File: src/rtl/scan_display_pkg.sv
// Shared constants for the multiplexed 7-segment scanner: segment table and blank code.
// Latency: none (constants only).
// Backpressure: not applicable.
package scan_display_pkg;

    // Active-low {a,b,c,d,e,f,g,dp}; entry n is the pattern for hex digit n (index 15 leftmost)
    localparam logic [15:0][7:0] SEG_TABLE = {
        8'h71, 8'h61, 8'h85, 8'h63, 8'hC1, 8'h11, 8'h09, 8'h01,
        8'h1F, 8'h41, 8'h49, 8'h99, 8'h0D, 8'h25, 8'h9F, 8'h03
    };

    localparam logic [7:0] SEG_BLANK  = 8'hFF;
    localparam int         SEG_DP_BIT = 0;

endpackage

File: src/rtl/scan_display_n_if.sv
// Bundle of display-data inputs and scanned segment/anode outputs.
// Latency: none (wiring only).
// Backpressure: none; load is a fire-and-forget strobe.
interface scan_display_n_if #(
    parameter int DIGITS   = 8,
    parameter int PWM_BITS = 4
);
    localparam int WW = (DIGITS > 1) ? $clog2(DIGITS) : 1;

    logic [4*DIGITS-1:0] data;
    logic [DIGITS-1:0]   dp;
    logic                lz_en;
    logic                load;
    logic [PWM_BITS-1:0] bright;
    logic [WW-1:0]       which;
    logic [DIGITS-1:0]   an;
    logic [7:0]          seg;
    logic                frame;

    modport master (
        output data, dp, lz_en, load, bright,
        input  which, an, seg, frame
    );

    modport slave (
        input  data, dp, lz_en, load, bright,
        output which, an, seg, frame
    );
endinterface

File: src/rtl/seg7_decode.sv
// Hex nibble to active-low 7-segment pattern with decimal point and blank override.
// Latency: combinational.
// Backpressure: none.
module seg7_decode
    import scan_display_pkg::*;
(
    input  logic [3:0] nibble,
    input  logic       dp,
    input  logic       blank,
    output logic [7:0] seg
);
    // Table lookup, then dp, then blanking wins over everything
    always_comb begin
        seg = SEG_TABLE[nibble];
        if (dp) begin
            seg[SEG_DP_BIT] = 1'b0;
        end
        if (blank) begin
            seg = SEG_BLANK;
        end
    end
endmodule

File: src/rtl/scan_display_n.sv
// Time-multiplexed N-digit hex display driver with PWM dimming and leading-zero blanking.
// Latency: seg/an registered, valid one clock after which changes; new data shows from the next frame.
// Backpressure: none; a load is always accepted and the latest one wins until the frame boundary.
module scan_display_n #(
    parameter int DIGITS   = 8,
    parameter int DIV_BITS = 11,
    parameter int PWM_BITS = 4
) (
    input  logic            clk,
    input  logic            rst_n,
    scan_display_n_if.slave bus
);
    import scan_display_pkg::*;

    localparam int            WW   = (DIGITS > 1) ? $clog2(DIGITS) : 1;
    localparam logic [WW-1:0] LAST = WW'(DIGITS - 1);

    logic [DIV_BITS-1:0] cnt;
    logic                tick;
    logic                wrap;
    logic [WW-1:0]       which;
    logic                frame;

    logic                pending;
    logic [4*DIGITS-1:0] stg_data;
    logic [DIGITS-1:0]   stg_dp;
    logic                stg_lz;
    logic [4*DIGITS-1:0] disp_data;
    logic [DIGITS-1:0]   disp_dp;
    logic                disp_lz;

    logic [DIGITS-1:0]   lz_mask;
    logic                nz_acc;
    logic [WW-1:0]       pos;
    logic [PWM_BITS-1:0] phase;
    logic                lit;
    logic [7:0]          seg_d;
    logic [DIGITS-1:0]   an_d;
    logic [7:0]          seg_q;
    logic [DIGITS-1:0]   an_q;

    assign tick = &cnt;
    assign wrap = tick && (which == LAST);

    // Prescaler, scan index and end-of-frame pulse
    always_ff @(posedge clk or negedge rst_n) begin
        if (!rst_n) begin
            cnt   <= '0;
            which <= '0;
            frame <= 1'b0;
        end else begin
            cnt   <= cnt + DIV_BITS'(1);
            frame <= wrap;
            if (tick) begin
                which <= wrap ? '0 : which + WW'(1);
            end
        end
    end

    // Staging capture; a load on the wrap cycle wins over the clear so it waits a frame
    always_ff @(posedge clk or negedge rst_n) begin
        if (!rst_n) begin
            pending  <= 1'b0;
            stg_data <= '0;
            stg_dp   <= '0;
            stg_lz   <= 1'b0;
        end else if (bus.load) begin
            pending  <= 1'b1;
            stg_data <= bus.data;
            stg_dp   <= bus.dp;
            stg_lz   <= bus.lz_en;
        end else if (wrap) begin
            pending  <= 1'b0;
        end
    end

    // Display register only changes at the frame boundary so a frame is never torn
    always_ff @(posedge clk or negedge rst_n) begin
        if (!rst_n) begin
            disp_data <= '0;
            disp_dp   <= '0;
            disp_lz   <= 1'b0;
        end else if (wrap && pending) begin
            disp_data <= stg_data;
            disp_dp   <= stg_dp;
            disp_lz   <= stg_lz;
        end
    end

    // Leading-zero mask: prefix-OR of nonzero nibbles from the leftmost position down
    always_comb begin
        nz_acc  = 1'b0;
        lz_mask = '0;
        for (int i = DIGITS - 1; i >= 0; i--) begin
            nz_acc     = nz_acc | (|disp_data[4*i +: 4]);
            lz_mask[i] = disp_lz & ~nz_acc & ~disp_dp[i] & (i != 0);
        end
    end

    // which=0 scans the leftmost position; digit is dark outside the PWM window and on the scan edge
    assign pos   = LAST - which;
    assign phase = cnt[DIV_BITS-1 -: PWM_BITS];
    assign lit   = (phase < bus.bright) && !tick;
    assign an_d  = lit ? ~(DIGITS'(1) << which) : '1;

    seg7_decode u_dec (
        .nibble (disp_data[{pos, 2'b00} +: 4]),
        .dp     (disp_dp[pos]),
        .blank  (lz_mask[pos] | ~lit),
        .seg    (seg_d)
    );

    // Registered pin drive
    always_ff @(posedge clk or negedge rst_n) begin
        if (!rst_n) begin
            seg_q <= SEG_BLANK;
            an_q  <= '1;
        end else begin
            seg_q <= seg_d;
            an_q  <= an_d;
        end
    end

    assign bus.which = which;
    assign bus.seg   = seg_q;
    assign bus.an    = an_q;
    assign bus.frame = frame;
endmodule

File: src/flat_wrapper.sv
// flat-port wrapper written by rule: the top's interface ports become plain ports
module scan_display_n_flat import scan_display_pkg::*;
#(
    parameter int DIGITS   = 8,
    parameter int DIV_BITS = 11,
    parameter int PWM_BITS = 4
)
  (clk, rst_n, bus_data, bus_dp, bus_lz_en, bus_load, bus_bright, bus_which, bus_an, bus_seg, bus_frame);
  scan_display_n_if #(.DIGITS(DIGITS), .PWM_BITS(PWM_BITS)) bus_i ();
  input  logic clk;
  input  logic rst_n;
  input wire logic [$bits(bus_i.data)-1:0] bus_data;
  input wire logic [$bits(bus_i.dp)-1:0] bus_dp;
  input wire logic [$bits(bus_i.lz_en)-1:0] bus_lz_en;
  input wire logic [$bits(bus_i.load)-1:0] bus_load;
  input wire logic [$bits(bus_i.bright)-1:0] bus_bright;
  output wire logic [$bits(bus_i.which)-1:0] bus_which;
  output wire logic [$bits(bus_i.an)-1:0] bus_an;
  output wire logic [$bits(bus_i.seg)-1:0] bus_seg;
  output wire logic [$bits(bus_i.frame)-1:0] bus_frame;
  assign bus_i.data = bus_data;
  assign bus_i.dp = bus_dp;
  assign bus_i.lz_en = bus_lz_en;
  assign bus_i.load = bus_load;
  assign bus_i.bright = bus_bright;
  assign bus_which = bus_i.which;
  assign bus_an = bus_i.an;
  assign bus_seg = bus_i.seg;
  assign bus_frame = bus_i.frame;
  scan_display_n #(.DIGITS(DIGITS), .DIV_BITS(DIV_BITS), .PWM_BITS(PWM_BITS)) u_core (.clk(clk), .rst_n(rst_n), .bus(bus_i));
endmodule
File: config.mk
export PLATFORM = ihp-sg13g2
export DESIGN_NAME = scan_display_n_flat
export DESIGN_NICKNAME = d
export VERILOG_FILES = /design/src/rtl/scan_display_pkg.sv /design/src/rtl/scan_display_n_if.sv /design/src/rtl/seg7_decode.sv /design/src/rtl/scan_display_n.sv /design/src/flat_wrapper.sv
export SDC_FILE = /design/constraint.sdc
export NUM_CORES = 1
export LEC_CHECK = 0
export BUFFER_PORTS_ARGS = -buffer_cell sg13g2_buf_4
export CAP_MARGIN = 15
export CORE_MARGIN = 25
export CORE_UTILIZATION = 61
export DETAILED_ROUTE_END_ITERATION = 8
export MAX_ROUTING_LAYER = Metal4
export PLACE_DENSITY = 0.88
export SKIP_LAST_GASP = 1
export SLEW_MARGIN = 40
export SYNTH_ARGS = -nofsm -noshare
export SYNTH_HDL_FRONTEND = slang
export SYNTH_HIERARCHICAL = 1
export SYNTH_SLANG_ARGS = --single-unit
File: constraint.sdc
create_clock -name clk -period 3 [get_ports clk]
set_clock_uncertainty 0.15 [all_clocks]
set_input_delay 0.3 -clock clk [delete_from_list [all_inputs] [get_ports clk]]
set_output_delay 0.3 -clock clk [all_outputs]
set_load 0.005 [all_outputs]
Yosys cells after proc, flatten, opt, wreduce, memory -nomap -nowiden
Memories as Yosys holds them, arrays and structs flattened. Cells that the tools add are included.

Bits in registers: 114. ROM bits: 128. Bits of input ports: 48. Output and inout bits: 20. Logic and storage cells: 83. Memories: 1.

Memory list: (name not given) (words 16, width 8, rd ports 1, clocked after Yosys merged registers in 0, write ports 0, line seg7_decode.sv:14) `seg = SEG_TABLE[nibble];`.

Add/sub/neg operators: 3. Order comparisons: 3. Equal/unequal tests: 1. Shifts and indexed selects: 2. Multiplexer cells: 11. Bitwise operators: 37. Reductions and logical operators: 13.

Operators with widths (number): $shiftx A32 B6 Y4 (1); $reduce_or A4 Y1 (7); $mux W8 (3); $not A1 Y1 (15); $and A1 B1 Y1 (14); $add A11 B1 Y11 const B (1); $reduce_and A11 Y1 (1); $not A8 Y8 (1); $shl A1 B3 Y8 const A (1); $or A1 B1 Y1 (7); $bmux W1 S3 (2); $lt A4 B5 Y1 const B (1); $mux W1 (5); $lt A3 B4 Y1 const B (1); $lt A4 B4 Y1 (1); $add A3 B1 Y3 const B (1); $eq A3 B3 Y1 const B (1); $logic_and A1 B1 Y1 (3); $mux W3 (1); $sub A3 B3 Y3 const A (1); $reduce_bool A2 Y1 (1); $logic_not A1 Y1 (1).

Depth between registers and ports, before layout
Gate-level depths: netlist of run 1.

Depth in word-level cells: 14. Mapped depth: 9. Depth with buffers taken out: 8.

Hierarchy
Netlist of run 1, hierarchy kept.

By module, submodules not included: scan_display_n (instances 1, cells each 340, area an instance 8759.9 um^2, sequential area each 5584.7 um^2); seg7_decode (instances 1, cells each 40, area an instance 455.4 um^2, sequential area each 0.0 um^2).

Worst setup path before layout of run 1
Ideal clock, no wire load.

Path kind: register to register. Start point: register u_core.which[1] (netlist: u_core/bus.which[1]). End point: register u_core.seg_q[6] (netlist: u_core/bus.seg[6]). Setup time: 0.114 ns. Arrival: 1.468 ns. Required time: 2.736 ns. Path slack: 1.268 ns. Stages on the path, launching flop included: 10. Path buffers: 3. Clock period less this slack: 1.732 ns. Cells stage by stage: dfrbpq_1 > buf_1 > buf_1 > mux4_1 > mux2_1 > buf_4 > mux2_1 > a21o_1 > a21o_1 > inv_1.

Longest elaborated chain between the ends: 5. Elaborated cells between the ends (all ways): 8. Classes of those cells: add/sub: 1; shift: 1; mux: 4; bitwise: 1; memory: 1.

Ends and longest elaborated chain: start: declaration (line scan_display_n.sv:21) `logic [WW-1:0] which;`; start signal: assignment (line scan_display_n.sv:55) `which <= wrap ? '0 : which + WW'(1);`; $sub A3 B3 Y3 * (line scan_display_n.sv:101) `assign pos = LAST - which;`; $shiftx A32 B6 Y4 or $bmux W1 S3 (tied branches) (line scan_display_n.sv:107, scan_display_n.sv:109); $mem_v2 Z16 W8 or $mux W1 (tied branches); $mux W8 (implied by the code) or $or A1 B1 Y1 (tied branches) (line seg7_decode.sv:14, scan_display_n.sv:109); $mux W8 * (line seg7_decode.sv:18) `if (blank) begin`; via u_core.seg_d[6] (line scan_display_n.sv:37) `logic [7:0] seg_d;`; end signal: assignment (line scan_display_n.sv:119) `seg_q <= seg_d;`; end: declaration (line scan_display_n.sv:39) `logic [7:0] seg_q;`.

The timed path passes the listed nets; every way through them passes the cells marked *. The select of a mux whose other input is x is not followed. A chain may end at the register's enable or synchronous reset.

Final worst setup path of run 1
Start point: register u_core.which[1] (netlist: u_core/bus.which[1]). End point: register u_core.seg_q[1] (netlist: u_core/bus.seg[1]).

The elaborated chain is that of the path after synthesis.

==> out/metrics.yaml, run 1 <==
status: "finished, violations left"
violations: "max-fanout violations"
fp.dieH_um: 173
cts_tree: "built"
seq_area_frac_synth_pct: 60.6
critPathMaxFanout: 8
die_area_um2: 29900
slew_headroom_pct: 85.1
insertion_delay_ns: 0.44
synth_fp_nets: 428
grt_pass1_wl_mm: 28.6
diodes: 0
worstSetupPathType: "reg2reg"
clockBufferDepth: 3
worst_pin_slew_ns: 0.373
cts-root-buf: "buf_4"
dpl.hpwl_mm: 11.3
fmax_mhz: 489
core_area_um2: 14800
setup_viol: 0
cts_max_level: 5
p_total_mw: 3.57
drv_fanout: 1
io_buffers: 67
hold_viol_final: 0
p_per_area_nw_per_um2: 299
final_max_slew_viol_count: 0
ant_nets: 0
n_fill_cell: 471
nets: 617
tap_cells: 0
cts.sinks: 114
ys_types: 33
pin_count: 68
viasPerCell: 6.29
rows: 32
synth_area_per_cell_um2: 24.3
synth_area_um2: 9220
max_cap_violations: 0
synthCells: 380
gp_congestion: 0.599
start_util_pct: 62.2
clkSlewWorstSetupHoldPaths_ns: 0.04
grt_pass1_vias: 3821
utilization_pct: 80.7
firstDrtPassIters: 4
rsz0062_at_grt: "no"
syn2layout_area_growth_pct: 29.6
grt_max_degree: 17
detail_route.wirelength_mm: 18.0
drc: 0
p_leak_nw: 296
vias: 3657
startpoint_type: "flip-flop"
drtIter0Drc: 246
period_minus_slack_ns: 2.05
wl_per_cell_um: 31.0
cp_data_required_time_ns: 3.16
cts_buffers: 49
end_kind: "flip-flop"
drive_gt1_share_pct: 24.1
finalCritPeriodShare_pct: 68.2
cp_data_arrival_time_ns: 2.21
grt-ovfl-total: 0
stdcell_count: 581
die_w_um: 173
finalSetupTns_ns: 0
placed_cells: 471
yosys_warnings: 5
grtUsageTotal_pct: 11.6
irDropWorstVdd_mv: 12.2
antenna_found_initial: 0
hp-class: "reg2reg"
ys_ff_latch: 114
[per-stage QoR]
| stage | hold slack [ns] | cell area (um^2) | worst slack, ns |
|---|---|---|---|
| after global placement | 0.121 | 10200 | 1.09 |
| after global routing | 0.125 | 11900 | 0.843 |
| after floorplan | 0.111 | 9220 | 1.27 |
| after detailed placement | 0.134 | 10200 | 1.04 |
| final | 0.147 | 11900 | 0.954 |
| after CTS | 0.132 | 11900 | 1.03 |
[cells in the final DEF, fill, tap and decap left out, types with 9 or more instances in the layout]
master / count
xnor2_1: 11
mux2_2: 18
nor3_1: 13
nand2_1: 9
buf_1: 42
inv_1: 50
o21ai_1: 11
nor4_1: 14
dfrbpq_1: 114
mux2_1: 72
buf_8: 16
buf_4: 100
dlygate4sd3_1: 47
mux4_1: 9
[timing repair]
action,CTS,global route
setup buffers,0,0
hold buffers,47,0
hold endpoints to repair,44,0
resized for setup,0,0
[state kept, by name, summed over array words and instances (netlist names)]
signal            cells
u_core/bus.which      3
u_core/bus.frame      1
u_core/cnt           11
u_core/pending        1
u_core/bus.an         8
u_core/bus.seg        8
u_core/stg_dp         8
u_core/disp_lz        1
u_core/disp_data     32
u_core/disp_dp        8
u_core/stg_data      32
u_core/stg_lz         1
[where the power goes]
group | switching, mW | internal (mW) | total (mW)
combinational | 0.0523 | 0.105 | 0.158
clock | 0.496 | 0.805 | 1.30
sequential | 0.0230 | 2.08 | 2.11
total | 0.571 | 2.99 | 3.57
[worst max-delay path, stage by stage, from the launching register on]
cell and delay [ns]:
dfrbpq_1 0.26, buf_1 0.22, buf_1 0.26, mux4_1 0.29, mux2_1 0.18, buf_1 0.16
inv_1 0.11, mux2_1 0.18, o21ai_1 0.08, inv_1 0.04
[cell usage after synthesis]
cell,count,area (um^2)
mux2_1,72,1310
xnor2_1,11,160
buf_4,2,29.0
buf_8,4,94.3
and2_2,1,10.9
nor2_1,4,29.0
mux4_1,9,343
a21oi_1,7,63.5
nand2b_1,7,63.5
inv_1,36,196
nor4_1,14,152
o21ai_1,11,99.8
nor2b_1,6,54.4
nor3_2,1,16.3
a221oi_1,1,14.5
dfrbpq_1,114,5580
nor3_1,13,118
buf_16,1,45.4
nand3b_1,2,25.4
nand4_1,3,32.7
nand2_1,9,65.3
or2_1,1,9.07
and4_1,1,14.5
nor4_2,1,21.8
mux2_2,18,359
nand3_1,7,63.5
buf_1,11,79.8
or2_2,1,10.9
or3_1,3,38.1
xor2_1,2,29.0
and2_1,2,18.1
nand2b_2,2,29.0
a21o_1,3,38.1
[worst paths after layout]
path,slack [ns],cells past startpoint,startpoint,end
min in group asynchronous,0.33,2,rst_n,u_core/stg_dp[6]
setup reg to reg,0.95,9,u_core/bus.which[1],u_core/bus.seg[1]
max in group asynchronous,1.59,5,rst_n,u_core/disp_data[29]
hold reg to reg,0.15,1,u_core/cnt[1],u_core/cnt[1]
hold / removal,0.15,1,u_core/cnt[1],u_core/cnt[1]
setup / recovery,0.95,9,u_core/bus.which[1],u_core/bus.seg[1]
[metal layers]
layer	vias up	global-route usage, %	wire [um]
Metal5	-	-	0
Metal4	0	0.409	1080
Metal3	145	11.3	7100
Metal2	1685	23.0	9820
Metal1	1827	-	-
[logic make-up (layout without fill, tap and decap cells)]
family / Yosys count / after routing / synth area share [%]
AND/OR/NAND/NOR: 78 / 78 / 8.39
AO/OA/AOI/OAI: 22 / 22 / 2.34
multiplexers: 99 / 99 / 21.8
XOR/XNOR: 13 / 13 / 2.05
flip-flops: 114 / 114 / 60.6
buffers and inverters: 54 / 255 / 4.82
[final cells by class]
class                           count  area, um^2  area share (%)
Clock buffer                       49         856            7.17
Clock inverter                     14        76.2           0.638
Inverter                           36         196            1.64
Multi-Input combinational cell    212        3190            26.7
Sequential cell                   114        5580            46.8
Timing Repair Buffer              156        2040            17.1
Note: power is estimated with default switching activity, not from simulation.
==> run 2: changes to the inputs <==
--- a/config.mk
+++ b/config.mk
@@ -8,10 +8,10 @@
 export BUFFER_PORTS_ARGS = -buffer_cell sg13g2_buf_4
 export CAP_MARGIN = 15
 export CORE_MARGIN = 25
-export CORE_UTILIZATION = 61
+export CORE_UTILIZATION = 57
 export DETAILED_ROUTE_END_ITERATION = 8
 export MAX_ROUTING_LAYER = Metal4
-export PLACE_DENSITY = 0.88
+export PLACE_DENSITY = 0.83
 export SKIP_LAST_GASP = 1
 export SLEW_MARGIN = 40
 export SYNTH_ARGS = -nofsm -noshare
==> constraint.sdc (replaced) <==
create_clock -name clk -period 2.1 [get_ports clk]
set_clock_uncertainty 0.15 [all_clocks]
set_input_delay 0.21 -clock clk [delete_from_list [all_inputs] [get_ports clk]]
set_output_delay 0.21 -clock clk [all_outputs]
set_load 0.005 [all_outputs]
==> run 2 against run 1 <==
The run still ends with max-fanout violations unresolved. Cell count up 0.34%. First-iteration DRC count shrank 13%. Clock power up 40%. Hold slack got worse by 0.11 ns. Sequential power is 43% higher. Register-to-register slack lost 0.73 ns. Count of clock-buffer cells in the layout is the same. Critical path type unchanged. Largest cell class unchanged. Highest routed layer unchanged.
==> out/metrics.yaml, run 2 (synthesized netlist as in run 1, its figures left out) <==
postCtsSetupBuffers: 0
worstSetupPathType: "reg2reg"
fp.dieH_um: 177
drtIter0Drc: 215
grt_util_metal3_pct: 11.8
die_area_um2: 31400
syn2layout_area_growth_pct: 29.9
cp_data_arrival_time_ns: 2.03
grt.metal4_usage_pct: 0
period_minus_slack_ns: 1.87
dpl.hpwl_mm: 11.2
ant_nets: 0
insertion_delay_ns: 0.43
vias: 3583
postPlaceCellArea_um2: 10300
viasPerCell: 6.15
hp-class: "in2reg"
grt_pass1_wl_mm: 26.6
final_max_slew_viol_count: 0
holdCritStartpoint: "bus_load"
p_leak_nw: 349
die_w_um: 177
nets: 619
grt-busiest-layer: "Metal2"
layout_common_cells: "dfrbpq_1 (114), buf_4 (100), mux2_1 (72)"
rsz0062_at_grt: "no"
pin_count: 68
cts-root-buf: "buf_4"
utilization_pct: 76.0
worst_pin_slew_ns: 0.438
stdcell_count: 583
drc: 0
crit_start: "u_core/bus.which[0]"
core_area_um2: 15700
final_common_cell: "dfrbpq_1"
gp_congestion: 0.633
startpoint_type: "flip-flop"
diodes: 0
grt_max_degree: 17
p_total_mw: 5.05
reg2reg_from: "u_core/bus.which[0]"
max_cap_violations: 0
cts_max_level: 5
wl_per_cell_um: 28.8
finalCritPeriodShare_pct: 89.2
critPathMaxFanout: 8
clkSlewWorstSetupHoldPaths_ns: 0.04
status: "finished, violations left"
end_kind: "flip-flop"
drv_fanout: 1
finalInstanceArea_um2: 12000
cts_buffers: 49
irDropWorstVdd_mv: 4.26
postCtsResizedCells: 0
top_regs: "u_core/disp_data x32, u_core/stg_data x32, u_core/cnt x11"
rows: 33
setup_viol: 0
grt_pass1_vias: 3809
grt-ovfl-total: 0
cts_tree: "built"
cp_data_required_time_ns: 2.26
clockBufferDepth: 3
tap_cells: 0
grtUsageTotal_pct: 10.4
placed_cells: 477
p_per_area_nw_per_um2: 421
start_util_pct: 58.5
hold_viol_final: 0
slew_headroom_pct: 82.5
io_buffers: 67
drive_gt1_share_pct: 24.9
metal2_usage_pct: 19.0
violations: "max-fanout violations"
firstDrtPassIters: 4
finalSetupTns_ns: 0
fmax_mhz: 534
antenna_found_initial: 0
detail_route.wirelength_mm: 16.8
cts.sinks: 114
-- run 2: per-stage QoR --
stage	hold slack (ns)	setup WS [ns]
after floorplan	0.111	0.368
after global placement	0.122	0.383
after detailed placement	0.127	0.318
after CTS	0.0209	0.282
after global routing	0.0115	0.111
final	0.0414	0.228
-- run 2: power by group --
part | internal [mW] | switching, mW
logic | 0.144 | 0.0725
registers | 2.98 | 0.0293
clock network | 1.15 | 0.673
-- run 2: area by class of cell --
class | count | area, um^2
Clock buffer | 49 | 856
Clock inverter | 14 | 76.2
Fill cell | 563 | 3770
Inverter | 36 | 196
Multi-Input combinational cell | 212 | 3190
Sequential cell | 114 | 5580
Timing Repair Buffer | 158 | 2080
-- run 2: layer usage --
layer   wire length [um]  vias to the layer above
Metal1                 -                     1836
Metal2              8940                     1659
Metal3              7380                       88
Metal4               457                        0
Metal5                 0                        -
-- run 2: final timing paths --
| path | end | slack, ns | cells after the start |
|---|---|---|---|
| min in group asynchronous | u_core/stg_data[5] | 0.22 | 2 |
| max in group asynchronous | u_core/stg_data[17] | 0.96 | 5 |
| max reg2reg | u_core/bus.seg[3] | 0.23 | 10 |
| min reg2reg | u_core/cnt[3] | 0.13 | 1 |
| max | u_core/bus.seg[3] | 0.23 | 10 |
| min | u_core/stg_data[14] | 0.04 | 3 |
-- run 2: worst max-delay path, cell delays in order (launching register included) --
cell and delay, ns:
dfrbpq_1 0.26, buf_1 0.26, nand2b_1 0.21, or2_1 0.15, a21oi_1 0.08, nor3_1 0.05, o21ai_1 0.28, buf_1 0.16
nor2b_1 0.04, o21ai_1 0.04, inv_1 0.05
-- run 2: what timing repair did --
item / 4_1_cts / 5_1_grt
hold buffers: 43 / 0
setup endpoints to repair: 0 / 0
hold endpoints to repair: 51 / 0
==> run 3: changes to the inputs <==
--- a/config.mk
+++ b/config.mk
@@ -11,7 +11,8 @@
 export CORE_UTILIZATION = 57
 export DETAILED_ROUTE_END_ITERATION = 8
 export MAX_ROUTING_LAYER = Metal4
-export PLACE_DENSITY = 0.83
+export PLACE_DENSITY = 0.81
+export REMOVE_ABC_BUFFERS = 1
 export SKIP_LAST_GASP = 1
 export SLEW_MARGIN = 40
 export SYNTH_ARGS = -nofsm -noshare
==> run 3 against run 2 <==
The run still ends with max-fanout violations unresolved. Power is 0.26% lower. Non-clock buffer count is 2 higher. Setup slack better by 0.069 ns. Critical endpoint is now u_core/bus.seg[4]. Die area stayed put. Cell area hardly changed. Global-route usage is 0.34 points lower. Critical path depth is 2 lower. Combinational power is 2% higher. Utilization hardly changed. Maximum frequency is 3.8% higher. First-iteration DRC count is 24% lower.
==> out/metrics.yaml, run 3 (synthesized netlist as in run 1, its figures left out) <==
drtIter0Drc: 164
dp_slack_ns: 0.352
cp_data_arrival_time_ns: 1.96
layout_common_cells: "dfrbpq_1 (114), buf_4 (100), mux2_1 (72)"
viasPerCell: 5.86
top_regs: "u_core/disp_data x32, u_core/stg_data x32, u_core/cnt x11"
syn2layout_area_growth_pct: 30.0
period_minus_slack_ns: 1.80
core_area_um2: 15700
clockBufferDepth: 3
worstSetupPathType: "reg2reg"
grt-busiest-layer: "Metal2"
p_leak_nw: 350
final_max_slew_viol_count: 0
grt_max_degree: 17
holdPathStages: 3
grt-ovfl-total: 0
tap_cells: 0
irDropWorstVdd_mv: 3.93
reg2reg_from: "u_core/bus.which[1]"
drc: 0
final_common_cell: "dfrbpq_1"
grtUsageTotal_pct: 10.1
startpoint_type: "flip-flop"
dpl.hpwl_mm: 11.2
ant_nets: 0
critPathMaxFanout: 8
r2r-end: "u_core/bus.seg[4]"
clkSlewWorstSetupHoldPaths_ns: 0.04
final.setup.worst_slack_ns: 0.297
drive_gt1_share_pct: 24.4
utilization_pct: 76.1
cts_max_level: 5
grt_pass1_vias: 3742
pin_count: 68
drv_fanout: 1
cts_buffers: 49
diodes: 0
hp-class: "in2reg"
insertion_delay_ns: 0.43
fp.dieH_um: 177
p_per_area_nw_per_um2: 420
firstDrtPassIters: 4
die_area_um2: 31400
detail_route.wirelength_mm: 16.0
cp_data_required_time_ns: 2.26
grt_pass1_wl_mm: 25.9
grt.metal4_usage_pct: 0
r2r_slack_ns: 0.30
fmax_mhz: 555
metal2_usage_pct: 19.3
antenna_found_initial: 0
reg2reg_depth: 8
end_kind: "flip-flop"
holdCritStartpoint: "bus_load"
io_buffers: 67
nets: 621
status: "finished, violations left"
postCtsSetupBuffers: 0
start_util_pct: 58.5
cts.sinks: 114
cts-root-buf: "buf_4"
vias: 3428
setup_viol: 0
die_w_um: 177
grt_util_metal3_pct: 10.7
max_cap_violations: 0
finalCritPeriodShare_pct: 85.9
wl_per_cell_um: 27.3
cts_tree: "built"
slew_headroom_pct: 86.1
worst_pin_slew_ns: 0.348
min_to: "u_core/stg_data[11]"
gp_congestion: 0.636
violations: "max-fanout violations"
rows: 33
n_fill_cell: 568
hold_viol_final: 0
rsz0062_at_grt: "no"
run 3: cell count changes in the layout (fill, tap and decap cells not counted):
| cell | before | now |
|---|---|---|
| buf_2 | 2 | 3 |
| dlygate4sd3_1 | 43 | 47 |
| buf_8 | 19 | 16 |
run 3: worst max-delay path by stage:
stage                                   start              endpoint  cells past startpoint
after floorplan           u_core/bus.which[0]  u_core/disp_data[12]                      5
after global placement    u_core/bus.which[0]     u_core/bus.seg[1]                      8
after detailed placement  u_core/bus.which[1]     u_core/bus.seg[4]                      8
after CTS                 u_core/bus.which[1]     u_core/bus.seg[4]                      8
after global routing      u_core/bus.which[1]     u_core/bus.seg[4]                      8
final                     u_core/bus.which[1]     u_core/bus.seg[4]                      8
run 3: per-stage QoR:
step	std cells	area (um^2)	power, mW	TNS (ns)	hold slack, ns
3_3_place_gp	475	10300	3.19	0	0.121
2_1_floorplan	362	8970	3.08	-31.16	0.111
6_report	585	12000	5.03	0	0.0283
4_1_cts	585	12000	5.06	0	0.00922
5_1_grt	585	12000	5.21	0	0.00934
3_5_place_dp	475	10300	3.20	0	0.127
run 3: final cells by class:
class	count	area, um^2	area share [%]
Multi-Input combinational cell	212	3190	26.6
Clock buffer	49	856	7.15
Sequential cell	114	5580	46.6
Clock inverter	14	76.2	0.636
Timing Repair Buffer	160	2080	17.4
Inverter	36	196	1.64
run 3: critical path, stage by stage (launching register included):
cell and delay, ns:
dfrbpq_1 0.26, buf_1 0.26, mux4_1 0.29, mux2_1 0.16, buf_1 0.16, and2_1 0.13, nor4_1 0.17, a21oi_1 0.06
inv_1 0.03
run 3: routing by layer:
layer   wire, um  up-vias
Metal1         -     1835
Metal5         0        -
Metal2      8750     1524
Metal3      6880       69
Metal4       330        0
run 3: power breakdown:
group	internal [mW]	switching [mW]
clock network	1.15	0.656
logic	0.151	0.0701
registers	2.98	0.0295
run 3: timing repair:
| item | CTS | global route |
|---|---|---|
| gates resized for setup | 0 | 0 |
| hold buffers | 47 | 0 |
| hold endpoints to repair | 44 | 0 |
